$ cat config.mk
export PLATFORM = asap7
export DESIGN_NAME = vga_frame_reader
export DESIGN_NICKNAME = d
export VERILOG_FILES = /design/src/rtl/vga_frame_reader.sv
export SDC_FILE = /design/constraint.sdc
export NUM_CORES = 1
export LEC_CHECK = 0
export ABC_AREA = 1
export BUFFER_PORTS_ARGS = -buffer_cell BUFx2_ASAP7_75t_R
export CORE_AREA = 1 1 25.1 31.3
export CORNER = TC
export CTS_CLUSTER_DIAMETER = 25
export DETAILED_ROUTE_END_ITERATION = 8
export DIE_AREA = 0 0 26.1 32.3
export PLACE_DENSITY_LB_ADDON = 0.08
export SLEW_MARGIN = 15
export SYNTH_ARGS = -nofsm -noshare
export SYNTH_HDL_FRONTEND = slang
export SYNTH_SLANG_ARGS = --single-unit
$ cat constraint.sdc
# times in ps, capacitances in fF
create_clock -name clk -period 370 [get_ports clk]
set_input_delay 55.5 -clock clk [delete_from_list [all_inputs] [get_ports clk]]
set_output_delay 55.5 -clock clk [all_outputs]
set_load 5 [all_outputs]
$ cat src/rtl/vga_frame_reader.sv
// Prefetches the RGB565 framebuffer from SDRAM into a small pixel FIFO and
// serves one pixel per request to the VGA driver, flagging underflow.
module vga_frame_reader #(
  parameter int unsigned H_ACTIVE   = 640,
  parameter int unsigned V_ACTIVE   = 480,
  parameter int unsigned FIFO_DEPTH = 16,
  parameter int unsigned ADDR_W     = 19
) (
  input  logic              clk,
  input  logic              reset_n,
  input  logic              frame_start,
  input  logic              pixel_req,
  output logic [15:0]       pixel_data,
  output logic              pixel_valid,
  output logic              underflow,
  output logic [ADDR_W-1:0] rd_addr,
  output logic              rd_en,
  input  logic              rd_ready,
  input  logic [15:0]       rd_data,
  input  logic              rd_valid
);

  localparam int unsigned PTR_W = $clog2(FIFO_DEPTH);
  localparam int unsigned CNT_W = PTR_W + 1;
  localparam int unsigned SUM_W = CNT_W + 1;
  localparam logic [ADDR_W-1:0] LAST_ADDR = ADDR_W'(H_ACTIVE * V_ACTIVE - 1);

  typedef enum logic [1:0] {IDLE, FETCH, DONE} state_t;

  state_t             state;
  logic [15:0]        mem [FIFO_DEPTH];
  logic [PTR_W-1:0]   wr_ptr;
  logic [PTR_W-1:0]   rd_ptr;
  logic [CNT_W-1:0]   fifo_count;
  logic [CNT_W-1:0]   inflight;
  logic [CNT_W-1:0]   discard;
  logic [CNT_W-1:0]   inflight_nxt;
  logic [SUM_W-1:0]   credit_used;
  logic               accept;
  logic               push;
  logic               pop;
  logic               fifo_empty;
  logic               fifo_full;

  // Credit: every word in the FIFO or still owed by SDRAM holds a FIFO slot.
  assign credit_used  = SUM_W'(fifo_count) + SUM_W'(inflight);
  assign rd_en        = (state == FETCH) && (credit_used < SUM_W'(FIFO_DEPTH)) && (discard == '0);
  assign accept       = rd_en && rd_ready;
  assign fifo_empty   = (fifo_count == '0);
  assign fifo_full    = (fifo_count == CNT_W'(FIFO_DEPTH));
  assign push         = rd_valid && (discard == '0) && !frame_start;
  assign pop          = pixel_req && !fifo_empty;
  assign inflight_nxt = inflight + CNT_W'(accept) - CNT_W'(rd_valid);

  always_ff @(posedge clk or negedge reset_n) begin
    if (!reset_n) begin
      state       <= IDLE;
      rd_addr     <= '0;
      wr_ptr      <= '0;
      rd_ptr      <= '0;
      fifo_count  <= '0;
      inflight    <= '0;
      discard     <= '0;
      underflow   <= 1'b0;
      pixel_data  <= 16'h0000;
      pixel_valid <= 1'b0;
    end else begin
      inflight <= inflight_nxt;
      if (frame_start) begin
        // Words still owed for the old frame, including one accepted now, get dropped.
        state      <= FETCH;
        rd_addr    <= '0;
        wr_ptr     <= '0;
        rd_ptr     <= '0;
        fifo_count <= '0;
        discard    <= inflight_nxt;
        underflow  <= 1'b0;
      end else begin
        if (accept) begin
          rd_addr <= rd_addr + ADDR_W'(1);
          if (rd_addr == LAST_ADDR) state <= DONE;
        end
        if (rd_valid && (discard != '0)) discard <= discard - CNT_W'(1);
        if (push) wr_ptr <= wr_ptr + PTR_W'(1);
        if (pop) rd_ptr <= rd_ptr + PTR_W'(1);
        fifo_count <= fifo_count + CNT_W'(push) - CNT_W'(pop);
        if (pixel_req && fifo_empty) underflow <= 1'b1;
      end
      if (pixel_req) begin
        pixel_valid <= !fifo_empty;
        pixel_data  <= fifo_empty ? 16'h0000 : mem[rd_ptr];
      end else begin
        pixel_valid <= 1'b0;
      end
    end
  end

  // Storage needs no reset; occupancy is tracked by fifo_count.
  always_ff @(posedge clk) begin
    if (push) mem[wr_ptr] <= rd_data;
  end

  assert property (@(posedge clk) disable iff (!reset_n) !(push && fifo_full && !pop))
    else $error("vga_frame_reader: push into full pixel FIFO");

endmodule
==> impl_metrics.tcl, run 1 <==
set metrics [dict create \
    run_status "finished with violations" \
    failed_checks "negative setup slack" \
    tritoncts "done" \
    cts.root.buffer_cell "BUFx8_ASAP7_75t_R" \
    timing.critical_path.to_type "register" \
    max_freq_mhz 2570 \
    timing.critical_path.slowest_stage_cell "DFFASRHQNx1_ASAP7_75t_R" \
    clock_insertion_delay_at_the_later_pin_of_the_skew_report_ps 90 \
    clk_transition_reported_paths_ps 16 \
    net-switching-power_uw 944 \
    diode_insertion_count_for_antenna_repair 0 \
    route.layer.m2.wl_mm 2.41 \
    floorplan.die.width_um 26.1 \
    switching_share_pct 31.4 \
    power_density_relative_to_cell_area_mw_per_mm2 12600 \
    global_route_usage_over_all_layers_pct 7.85 \
    grt_overflow_total 0 \
    remaining_drc_errors 0 \
    die_height_um 32.3 \
    cp-start-kind "register" \
    detail-route-antenna-nets 0 \
    final.hold.worst_slack_ps 7.19 \
    synthesis.yosys.warnings 1 \
    final_cell_area_um2 239 \
    combPwrFrac_pct 32.5 \
    clk_path_buf_depth 3 \
    post_synth_num_cell_types 40 \
    initial_core_util_pct 29.9 \
    final.min_clock_period_ps 390 \
    m4_routed_length_um 245 \
    timing.slew.headroom_pct 51.3 \
    number_of_max_slew_violations_in_the_final_report 0 \
    timing.final.crit_share_pct 105 \
    hpwl_mm 3.26 \
    place_congestion 0.537 \
    critical_path_arrival_ps 456 \
    final_worst_clock_skew_ps 8.85 \
    worst_reg_to_reg_setup_slack_ps -20 \
    synth_seq_cells 318 \
    grt_pass1_vias 13236 \
    top_layer_used "M5" \
    htreeDepth 1 \
    fin_total_pwr_uw 3010 \
    p_leak_uw 0.222 \
    finalSetupViolations 3 \
    synth_area_leaders "DFFHQNx1_ASAP7_75t_R, AO21x1_ASAP7_75t_R, DFFASRHQNx1_ASAP7_75t_R, NOR2x1_ASAP7_75t_R, NAND2x1_ASAP7_75t_R" \
    placement_rows 111 \
    timing.max_cap.violations 0 \
    wl_per_cell_um 2.82 \
    io_pins 60 \
    worst-path-buf-inv 2 \
    syn_inst 1628 \
    pwr-share-seq_pct 38.4 \
    wirelength_mm 5.59 \
    yosys.area.top_type "DFFHQNx1_ASAP7_75t_R" \
    grt_setup_unrepaired "yes" \
    slowest_delay_ps 61 \
    largest_net_degree_at_the_start_of_global_routing 84 \
    coreArea_um2 720 \
    layout-drive-gt1-share_pct 21.8 \
    vias 14572 \
    power.internal_uw 2070 \
    timing.critical_path.cells "BUFx3 > NAND2x2 > NOR2x2 > NAND3x2 > NOR2x2 > NAND2x2 > INVx2 > NAND2x1 > AND2x4 > NOR2x2 > FAx1 > NOR2x1 > AO32x1 > NAND2x1 > AND3x1" \
    portBuffers 59 \
    synth_largest_type_area_fraction_pct 34.6 \
    post_synthesis_sequential_area_ratio_pct 45.5 \
    irDropWorstVdd_mv 3.88 \
    wire_length_of_the_first_global_routing_pass_mm 8.16 \
    initialDrtViolationCount 260 \
    drt-pass1-iter-count 4 \
    detailroute.wirelength.m3_mm 2.85 \
    die_area_um2 843 \
    setup.worst_path.class "reg -> reg" \
    worst_hold_path_type "in -> reg" \
    critical-path-top-delay-family "simple AND/OR/NAND/NOR gates" \
    final_net_count 1768 \
    cpMostUsedCell "NOR2x2_ASAP7_75t_R" \
    final.setup.worst_slack_ps -19.6 \
    sink_count 318 \
    crit_fanout 3 \
    dpl-instance-area_um2 228 \
    cts_bufs_inserted 20 \
    mappedNetlistArea_um2 216 \
    flow.area_growth_from_synthesis_pct 10.8 \
    clock_power_share_pct 29.1 \
    syn_area_per_cell_um2 0.132 \
    avgViaCountPerCell 7.36 \
    worst-endpoint-required_ps 437 \
    hold_violations 0 \
    worst_slew_pin_slew_ps 156 \
]
## metal layers
layer / global-route usage, % / up-vias
M1: - / 5647
M4: 1.13 / 61
M2: 18.5 / 8453
M7: 0 / -
M6: 0 / 0
M3: 17.1 / 411
M5: 1.04 / 0
## power groups by stage
stage | clock [µW] | sequential [µW] | combinational [µW]
global route | 922 | 1160 | 1030
global placement | 0 | 1190 | 953
finish | 876 | 1160 | 978
CTS | 894 | 1160 | 974
detailed placement | 0 | 1190 | 952
floorplan | 0 | 1200 | 725
## flip-flops by register name (all words and copies together) (netlist names)
register	flops
discard	5
underflow	1
wr_ptr	4
fifo_count	5
mem	256
pixel_valid	1
rd_ptr	4
pixel_data	16
state	2
inflight	5
rd_addr	19
## tightest hold or removal path: stages
cell and delay, ps:
BUFx2_ASAP7_75t_R 16, AND3x1_ASAP7_75t_R 16, OA21x2_ASAP7_75t_R 23
## final timing paths
check / endpoint / start / cells after the start
worst max-delay path: fifo_count[4] / discard[0] / 15
worst min-delay path: underflow / pixel_req / 3
worst max register to register: fifo_count[4] / discard[0] / 15
worst min register to register: rd_addr[6] / rd_addr[6] / 1
max in group asynchronous: pixel_data[0] / reset_n / 4
min in group asynchronous: rd_addr[16] / reset_n / 4
## cell usage in the layout (no fill, tap or decap), types with 4 or more instances in the layout
master                     n
AND3x2_ASAP7_75t_R         4
AOI21x1_ASAP7_75t_R        8
BUFx16f_ASAP7_75t_R       18
DFFHQNx1_ASAP7_75t_R     256
INVx2_ASAP7_75t_R          5
AND3x1_ASAP7_75t_R        87
DFFASRHQNx1_ASAP7_75t_R   62
TIEHIx1_ASAP7_75t_R       62
NOR3x1_ASAP7_75t_R         5
AND5x1_ASAP7_75t_R         5
AND2x2_ASAP7_75t_R        13
AO21x2_ASAP7_75t_R        56
INVx1_ASAP7_75t_R         77
NOR2x1_ASAP7_75t_R       222
XOR2x2_ASAP7_75t_R         8
BUFx2_ASAP7_75t_R         65
BUFx3_ASAP7_75t_R         72
BUFx10_ASAP7_75t_R         5
AND2x4_ASAP7_75t_R         5
NOR2x2_ASAP7_75t_R         6
NAND2x1_ASAP7_75t_R       99
AO21x1_ASAP7_75t_R       414
NAND3x1_ASAP7_75t_R        5
BUFx6f_ASAP7_75t_R        21
OAI21x1_ASAP7_75t_R       44
OA21x2_ASAP7_75t_R        75
NAND2x2_ASAP7_75t_R        7
AO32x1_ASAP7_75t_R        18
## metrics by stage
stage	setup WS, ps	util, %	cells	TNS (ps)
3_3_place_gp	-20.6	31.6	1927	-52.8
2_1_floorplan	-53.4	-	1689	-115
4_1_cts	-23.1	33.0	1973	-72.3
6_report	-19.6	33.2	1980	-56.8
3_5_place_dp	-21.9	31.6	1927	-60.4
5_1_grt	-36.9	33.2	1980	-127
## cell families (layout without fill, tap and decap cells)
family / count (synthesis) / after routing / share of synthesized area [%]
DFF: 318 / 318 / 45.5
other: 1 / 62 / 0.0203
buffers and inverters: 206 / 275 / 6.16
xor gates and xnor gates: 9 / 9 / 0.669
and+or+nand+nor: 471 / 471 / 20.3
AOI/OAI and AO/OA: 621 / 621 / 27.2
adders and majority gates: 2 / 2 / 0.189
## synthesized netlist by cell type
cell	count
AO21x2_ASAP7_75t_R	56
FAx1_ASAP7_75t_R	2
OAI21x1_ASAP7_75t_R	44
NAND3x2_ASAP7_75t_R	1
OR3x1_ASAP7_75t_R	3
TIEHIx1_ASAP7_75t_R	1
BUFx4f_ASAP7_75t_R	1
OR2x2_ASAP7_75t_R	1
XOR2x2_ASAP7_75t_R	8
NOR2x2_ASAP7_75t_R	4
DFFASRHQNx1_ASAP7_75t_R	62
OA22x2_ASAP7_75t_R	1
BUFx6f_ASAP7_75t_R	3
NOR3x1_ASAP7_75t_R	5
NOR2x1_ASAP7_75t_R	224
NAND2x2_ASAP7_75t_R	6
INVx1_ASAP7_75t_R	80
OA21x2_ASAP7_75t_R	75
AOI22x1_ASAP7_75t_R	1
AOI211x1_ASAP7_75t_R	1
BUFx2_ASAP7_75t_R	93
AND2x4_ASAP7_75t_R	4
AND5x1_ASAP7_75t_R	5
AND3x1_ASAP7_75t_R	87
XNOR2x2_ASAP7_75t_R	1
AO21x1_ASAP7_75t_R	414
AO221x1_ASAP7_75t_R	1
DFFHQNx1_ASAP7_75t_R	256
BUFx3_ASAP7_75t_R	26
NAND2x1_ASAP7_75t_R	100
OR4x1_ASAP7_75t_R	3
NOR3x2_ASAP7_75t_R	1
AND3x4_ASAP7_75t_R	2
NAND3x1_ASAP7_75t_R	6
AND2x2_ASAP7_75t_R	14
OA211x2_ASAP7_75t_R	2
AO32x1_ASAP7_75t_R	18
AOI21x1_ASAP7_75t_R	8
INVx2_ASAP7_75t_R	3
AND3x2_ASAP7_75t_R	5
## what timing repair did
item	in CTS	in global routing
hold endpoints to repair	41	1
resized for setup	5	6
endpoints found under the setup margin	4	14
hold buffers	1	1
pin swaps	14	7
setup buffers	9	8
## final cells by class
type,instances,area [µm²]
repair buffers,156,14.3
fillers,3334,481
clock buffers,33,8.70
tie cells,62,2.71
inverters,83,3.73
clock inverters,3,0.233
flip-flops and latches,318,98.2
multi-input cells,1103,105
well taps,222,6.47
(Power assumes the default switching activity.)
==> run 2, diff against run 1 <==
--- a/config.mk
+++ b/config.mk
@@ -13,6 +13,7 @@
 export DETAILED_ROUTE_END_ITERATION = 8
 export DIE_AREA = 0 0 26.1 32.3
 export PLACE_DENSITY_LB_ADDON = 0.08
+export REMOVE_ABC_BUFFERS = 1
 export SLEW_MARGIN = 15
 export SYNTH_ARGS = -nofsm -noshare
 export SYNTH_HDL_FRONTEND = slang
==> constraint.sdc (replaced) <==
# times in ps, capacitances in fF
create_clock -name clk -period 390 [get_ports clk]
set_input_delay 39 -clock clk [delete_from_list [all_inputs] [get_ports clk]]
set_output_delay 39 -clock clk [all_outputs]
set_load 5 [all_outputs]
==> run 2 against run 1 <==
  * The run still ends with negative setup slack unresolved
  * Via count increased by 0.93%
  * Clock skew increased by 0.78 ps
  * Non-clock buffer count increased by 14
  * Sequential share of layout area increased by 0.10 points
  * Final cell count increased by 0.61%
  * Flip-flop and latch count unchanged
  * Cell area decreased by 0.24%
==> impl_metrics.tcl, run 2 (synthesis results as in run 1) <==
set metrics [dict create \
    final_net_count 1781 \
    remaining_drc_errors 0 \
    worst_slew_pin_slew_ps 160 \
    avgViaCountPerCell 7.38 \
    register_area_um2 98.2 \
    number_of_max_slew_violations_in_the_final_report 0 \
    pwr-share-seq_pct 39.5 \
    cts.root.buffer_cell "BUFx8_ASAP7_75t_R" \
    pre_cts_ws_ps -3.63 \
    max_freq_mhz 2550 \
    die_area_um2 843 \
    grt_overflow_total 0 \
    wire_length_of_the_first_global_routing_pass_mm 8.07 \
    placement_rows 111 \
    timing.critical_path.cells "AND2x2 > OAI21x1 > NOR2x1 > NAND2x1 > NOR3x1 > XOR2x2 > NOR2x1 > FAx1 > INVx1 > AO21x1 > NAND2x1 > XOR2x2 > OA21x2 > OA22x2" \
    timing.critical_path.to_type "register" \
    drt-pass1-iter-count 4 \
    slowest_delay_ps 75 \
    tritoncts "done" \
    worst-path-buf-inv 1 \
    failed_checks "negative setup slack" \
    layout-drive-gt1-share_pct 22.1 \
    grt_pass1_vias 13311 \
    timing.final.crit_share_pct 101 \
    io_pins 60 \
    final.fill_count 3388 \
    wirelength_mm 5.47 \
    place_congestion 0.545 \
    diode_insertion_count_for_antenna_repair 0 \
    final_worst_clock_skew_ps 9.63 \
    die_height_um 32.3 \
    power.internal_uw 1890 \
    final.setup.worst_slack_ps -1.99 \
    portBuffers 59 \
    flow.area_growth_from_synthesis_pct 10.5 \
    timing.max_cap.violations 0 \
    global_route_usage_over_all_layers_pct 7.71 \
    hold_violations 0 \
    hpwl_mm 3.25 \
    largest_net_degree_at_the_start_of_global_routing 131 \
    clock_insertion_delay_at_the_later_pin_of_the_skew_report_ps 92 \
    p_leak_uw 0.220 \
    largest_register_ffs 256 \
    clock_power_share_pct 27.7 \
    power_density_relative_to_cell_area_mw_per_mm2 11700 \
    initialDrtViolationCount 229 \
    worst_hold_path_type "in -> reg" \
    net-switching-power_uw 888 \
    crit_fanout 4 \
    final.min_clock_period_ps 392 \
    critical_path_arrival_ps 468 \
    wl_per_cell_um 2.75 \
    critical-path-top-delay-family "simple AND/OR/NAND/NOR gates" \
    timing.critical_path.slowest_stage_cell "DFFASRHQNx1_ASAP7_75t_R" \
    combPwrFrac_pct 32.8 \
    top_register "mem" \
    coreArea_um2 720 \
    finalSetupViolations 2 \
    clk_path_buf_depth 3 \
    layout.cells.most_common "AO21x1_ASAP7_75t_R" \
    setup.worst_path.class "reg -> reg" \
    run_status "finished with violations" \
    floorplan.die.width_um 26.1 \
    detail-route-antenna-nets 0 \
    sink_count 318 \
    switching_share_pct 31.9 \
    final_cell_mix "AO21x1_ASAP7_75t_R, DFFHQNx1_ASAP7_75t_R, NOR2x1_ASAP7_75t_R" \
    cp-start-kind "register" \
    initial_core_util_pct 29.9 \
    sum_neg_setup_slack_ps -2.34 \
    worst-endpoint-required_ps 466 \
    vias 14708 \
    multiInputGateArea_um2 104 \
    leading_registers_by_flop_count "mem: 256 flops, rd_addr: 19 flops, pixel_data: 16 flops" \
    clk_transition_reported_paths_ps 18 \
    htreeDepth 1 \
    irDropWorstVdd_mv 3.88 \
    timing.slew.headroom_pct 50.0 \
    cts_bufs_inserted 19 \
    grt_setup_unrepaired "yes" \
]
run 2: changes by cell type in the layout (fill, tap and decap cells not counted), sizes merged:
| cell | delta |
|---|---|
| INV | +1 |
| BUF | +11 |
run 2: power groups by stage:
stage	clock network [µW]	registers, µW	logic, µW
after floorplan	0	1180	613
after global placement	0	1130	893
after detailed placement	0	1130	892
after CTS	787	1100	915
after global routing	814	1100	962
final	770	1100	911
run 2: tightest hold or removal path: stages:
cell,delay (ps)
BUFx2_ASAP7_75t_R,20
OAI21x1_ASAP7_75t_R,15
FAx1_ASAP7_75t_R,19
INVx1_ASAP7_75t_R,15
run 2: path summary, 6_finish.rpt:
kind,slack (ps),start,to,depth (start not counted)
setup / recovery,-2,fifo_count[3],discard[4],14
hold / removal,3,rd_valid,inflight[1],4
setup reg to reg,-2,fifo_count[3],discard[4],14
hold reg to reg,65,mem[11][12],mem[11][12],2
max in group asynchronous,321,reset_n,pixel_data[7],5
min in group asynchronous,10,reset_n,rd_addr[18],5
run 2: metal layers:
| metal | GRT usage, % | routed length [µm] |
|---|---|---|
| M7 | 0 | 0 |
| M6 | 0 | 0 |
| M5 | 1.08 | 80 |
| M4 | 0.986 | 235 |
| M3 | 16.1 | 2690 |
| M2 | 19.2 | 2460 |
run 2: per-stage QoR:
step	total power, µW	instances	util [%]	area [µm²]	hold slack, ps
after floorplan	1790	1566	-	209	17.8
after global placement	2020	1929	31.6	228	61.0
after detailed placement	2020	1929	31.6	228	60.6
after CTS	2800	1990	33.1	238	0.0251
after global routing	2880	1992	33.1	238	2.60
final	2780	1992	33.1	238	3.12
run 2: cell type report:
class | count | area share (%)
inverters | 83 | 1.57
multi-input cells | 1103 | 43.8
tie cells | 62 | 1.14
well taps | 222 | 2.72
clock inverters | 4 | 0.153
repair buffers | 170 | 6.23
flip-flops and latches | 318 | 41.2
clock buffers | 30 | 3.22
run 2: what timing repair did:
item | in CTS | in global routing
endpoints found under the setup margin | 2 | 3
pin swaps | 6 | 4
hold buffers | 22 | 0
hold endpoints to repair | 264 | 0
resized for setup | 1 | 2
setup buffers | 5 | 2
==> run 3, diff against run 2 <==
--- a/config.mk
+++ b/config.mk
@@ -5,13 +5,13 @@
 export SDC_FILE = /design/constraint.sdc
 export NUM_CORES = 1
 export LEC_CHECK = 0
-export ABC_AREA = 1
 export BUFFER_PORTS_ARGS = -buffer_cell BUFx2_ASAP7_75t_R
-export CORE_AREA = 1 1 25.1 31.3
+export CORE_AREA = 1 1 25.4 31.6
 export CORNER = TC
 export CTS_CLUSTER_DIAMETER = 25
 export DETAILED_ROUTE_END_ITERATION = 8
-export DIE_AREA = 0 0 26.1 32.3
+export DIE_AREA = 0 0 26.4 32.6
+export GPL_TIMING_DRIVEN = 0
 export PLACE_DENSITY_LB_ADDON = 0.08
 export REMOVE_ABC_BUFFERS = 1
 export SLEW_MARGIN = 15
==> constraint.sdc (replaced) <==
# times in ps, capacitances in fF
create_clock -name clk -period 470 [get_ports clk]
set_input_delay 47 -clock clk [delete_from_list [all_inputs] [get_ports clk]]
set_output_delay 47 -clock clk [all_outputs]
set_load 5 [all_outputs]
==> run 3 against run 2 <==
  * The run now ends clean
  * Area after synthesis is 2.1% higher
  * Critical path depth is 3 lower
  * Largest power group unchanged
  * Clock power fell by 17%
  * Die area grew 2.1%
  * Count of clock-buffer cells in the layout up 2
  * Clock skew is 0.32 ps lower
  * Utilization decreased by 0.21 points
==> impl_metrics.tcl, run 3 <==
set metrics [dict create \
    largest_net_degree_at_the_start_of_global_routing 39 \
    fin_total_pwr_uw 2390 \
    die_area_um2 861 \
    dpl-instance-area_um2 234 \
    grt_pass1_vias 12954 \
    floorplan.die.width_um 26.4 \
    drt-pass1-iter-count 3 \
    final_cell_mix "AO21x1_ASAP7_75t_R, NOR2x1_ASAP7_75t_R, DFFHQNx1_ASAP7_75t_R" \
    cp-start-kind "register" \
    final.fill_count 3398 \
    worst-endpoint-required_ps 544 \
    setup.worst_path.class "reg -> reg" \
    yosys.area.top_type "DFFHQNx1_ASAP7_75t_R" \
    syn_area_per_cell_um2 0.128 \
    clk_path_buf_depth 3 \
    flow.area_growth_from_synthesis_pct 11.0 \
    final_cell_area_um2 244 \
    grt_setup_unrepaired "no" \
    io_pins 60 \
    max_freq_mhz 2210 \
    place_congestion 0.526 \
    htreeDepth 1 \
    timing.final.crit_share_pct 96.3 \
    synth_area_leaders "DFFHQNx1_ASAP7_75t_R, AO21x1_ASAP7_75t_R, DFFASRHQNx1_ASAP7_75t_R, NOR2x1_ASAP7_75t_R, OA211x2_ASAP7_75t_R" \
    leading_registers_by_flop_count "mem: 256 flops, rd_addr: 19 flops, pixel_data: 16 flops" \
    final_worst_clock_skew_ps 9.31 \
    top_layer_used "M5" \
    multiInputGateArea_um2 104 \
    die_height_um 32.6 \
    syn_inst 1726 \
    final.min_clock_period_ps 453 \
    layout.cells.most_common "AO21x1_ASAP7_75t_R" \
    postSynth.topFlopCell "DFFHQNx1_ASAP7_75t_R" \
    layout-drive-gt1-share_pct 22.1 \
    yosys.cell_count.top_type "AO21x1_ASAP7_75t_R" \
    async_flop_share_pct 19.5 \
    post_synth_num_cell_types 31 \
    wirelength_mm 5.13 \
    detail-route-antenna-nets 0 \
    timing.critical_path.cells "AND5x1 > NAND2x1 > OR5x2 > XOR2x2 > NOR2x1 > FAx1 > AND4x1 > INVx1 > AND2x2 > XNOR2x2 > OA21x2" \
    worst-path-buf-inv 1 \
    cts.root.buffer_cell "BUFx8_ASAP7_75t_R" \
    timing.max_cap.violations 0 \
    initialDrtViolationCount 289 \
    run_status "completed" \
    route.layer.m2.wl_mm 2.29 \
    critical_path_arrival_ps 527 \
    synthesis.yosys.warnings 1 \
    register_area_um2 98.2 \
    diode_insertion_count_for_antenna_repair 0 \
    clock_insertion_delay_at_the_later_pin_of_the_skew_report_ps 92 \
    worst_slew_pin_slew_ps 233 \
    remaining_drc_errors 0 \
    synth_seq_cells 318 \
    vias 14478 \
    pre_cts_ws_ps -75.7 \
    critical-path-top-delay-family "simple AND/OR/NAND/NOR gates" \
    detailroute.wirelength.m3_mm 2.48 \
    p_leak_uw 0.229 \
    finalSetupViolations 0 \
    hpwl_mm 3.26 \
    timing.slew.headroom_pct 27.2 \
    grt_overflow_total 0 \
    slowest_delay_ps 73 \
    timing.critical_path.to_type "register" \
    wl_per_cell_um 2.48 \
    sink_count 318 \
    portBuffers 59 \
    avgViaCountPerCell 7.01 \
    crit_fanout 6 \
    synth_largest_type_area_fraction_pct 33.9 \
    cts_bufs_inserted 20 \
    coreArea_um2 743 \
    irDropWorstVdd_mv 2.75 \
    top_register "mem" \
    final.setup.worst_slack_ps 17.2 \
    post_synthesis_sequential_area_ratio_pct 44.6 \
    number_of_max_slew_violations_in_the_final_report 0 \
    worst_hold_path_type "in -> reg" \
    initial_core_util_pct 29.6 \
    timing.critical_path.slowest_stage_cell "DFFASRHQNx1_ASAP7_75t_R" \
    hold_violations 0 \
    final_net_count 1850 \
    tritoncts "done" \
    mappedNetlistArea_um2 220 \
    global_route_usage_over_all_layers_pct 7.06 \
    clk_transition_reported_paths_ps 16 \
    placement_rows 113 \
    m4_routed_length_um 284 \
    power_density_relative_to_cell_area_mw_per_mm2 9790 \
    synth_common_cells "AO21x1_ASAP7_75t_R, NOR2x1_ASAP7_75t_R, DFFHQNx1_ASAP7_75t_R" \
    wire_length_of_the_first_global_routing_pass_mm 7.63 \
    largest_register_ffs 256 \
]
run 3: power breakdown:
part	internal [µW]	switching [µW]
logic	420	387
clock network	344	294
registers	882	64.1
run 3: logic make-up after synthesis:
kind of cell / share of synthesized area [%]
AND/OR/NAND/NOR: 24.8
AO/OA/AOI/OAI: 19.9
buffers and inverters: 8.27
flip-flops: 44.6
XOR/XNOR: 2.26
adder cells (fa/ha/maj): 0.185
other: 0.0199
run 3: cell type report:
type	instances	area share, %
multi-input cells	1084	42.5
flip-flops and latches	318	40.2
repair buffers	151	6.84
inverters	189	3.40
clock buffers	32	3.20
well taps	226	2.70
tie cells	62	1.11
clock inverters	3	0.0836
run 3: what timing repair did:
item	in CTS	in global routing
hold buffers	22	0
endpoints found under the hold margin	217	0
setup buffers	4	0
gates resized for setup	1	0
endpoints found under the setup margin	4	0
run 3: metal layers:
layer  global-route usage, %  vias to the layer above
M2                      17.6                     8128
M7                         0                        -
M1                         -                     5809
M4                      1.21                       59
M5                      1.06                        0
M6                         0                        0
M3                      14.4                      482
run 3: final timing paths:
kind,depth (start not counted),slack [ps],startpoint,to
hold / removal,2,7,rd_data[4],mem[11][4]
setup / recovery,11,17,discard[1],discard[4]
hold reg to reg,1,62,state[1],state[1]
max in group asynchronous,6,391,reset_n,pixel_data[10]
setup reg to reg,11,17,discard[1],discard[4]
min in group asynchronous,5,17,reset_n,rd_addr[12]
run 3: metrics by stage:
stage / setup TNS (ps) / instances / hold slack (ps) / util [%]
6_report: 0 / 2065 / 6.67 / 32.9
5_1_grt: 0 / 2065 / 2.46 / 32.9
4_1_cts: 0 / 2065 / 1.50 / 32.9
3_5_place_dp: -204 / 2003 / 45.0 / 31.5
3_3_place_gp: -47024 / 1937 / 62.3 / 30.1
2_1_floorplan: -12260 / 1652 / 25.8 / -
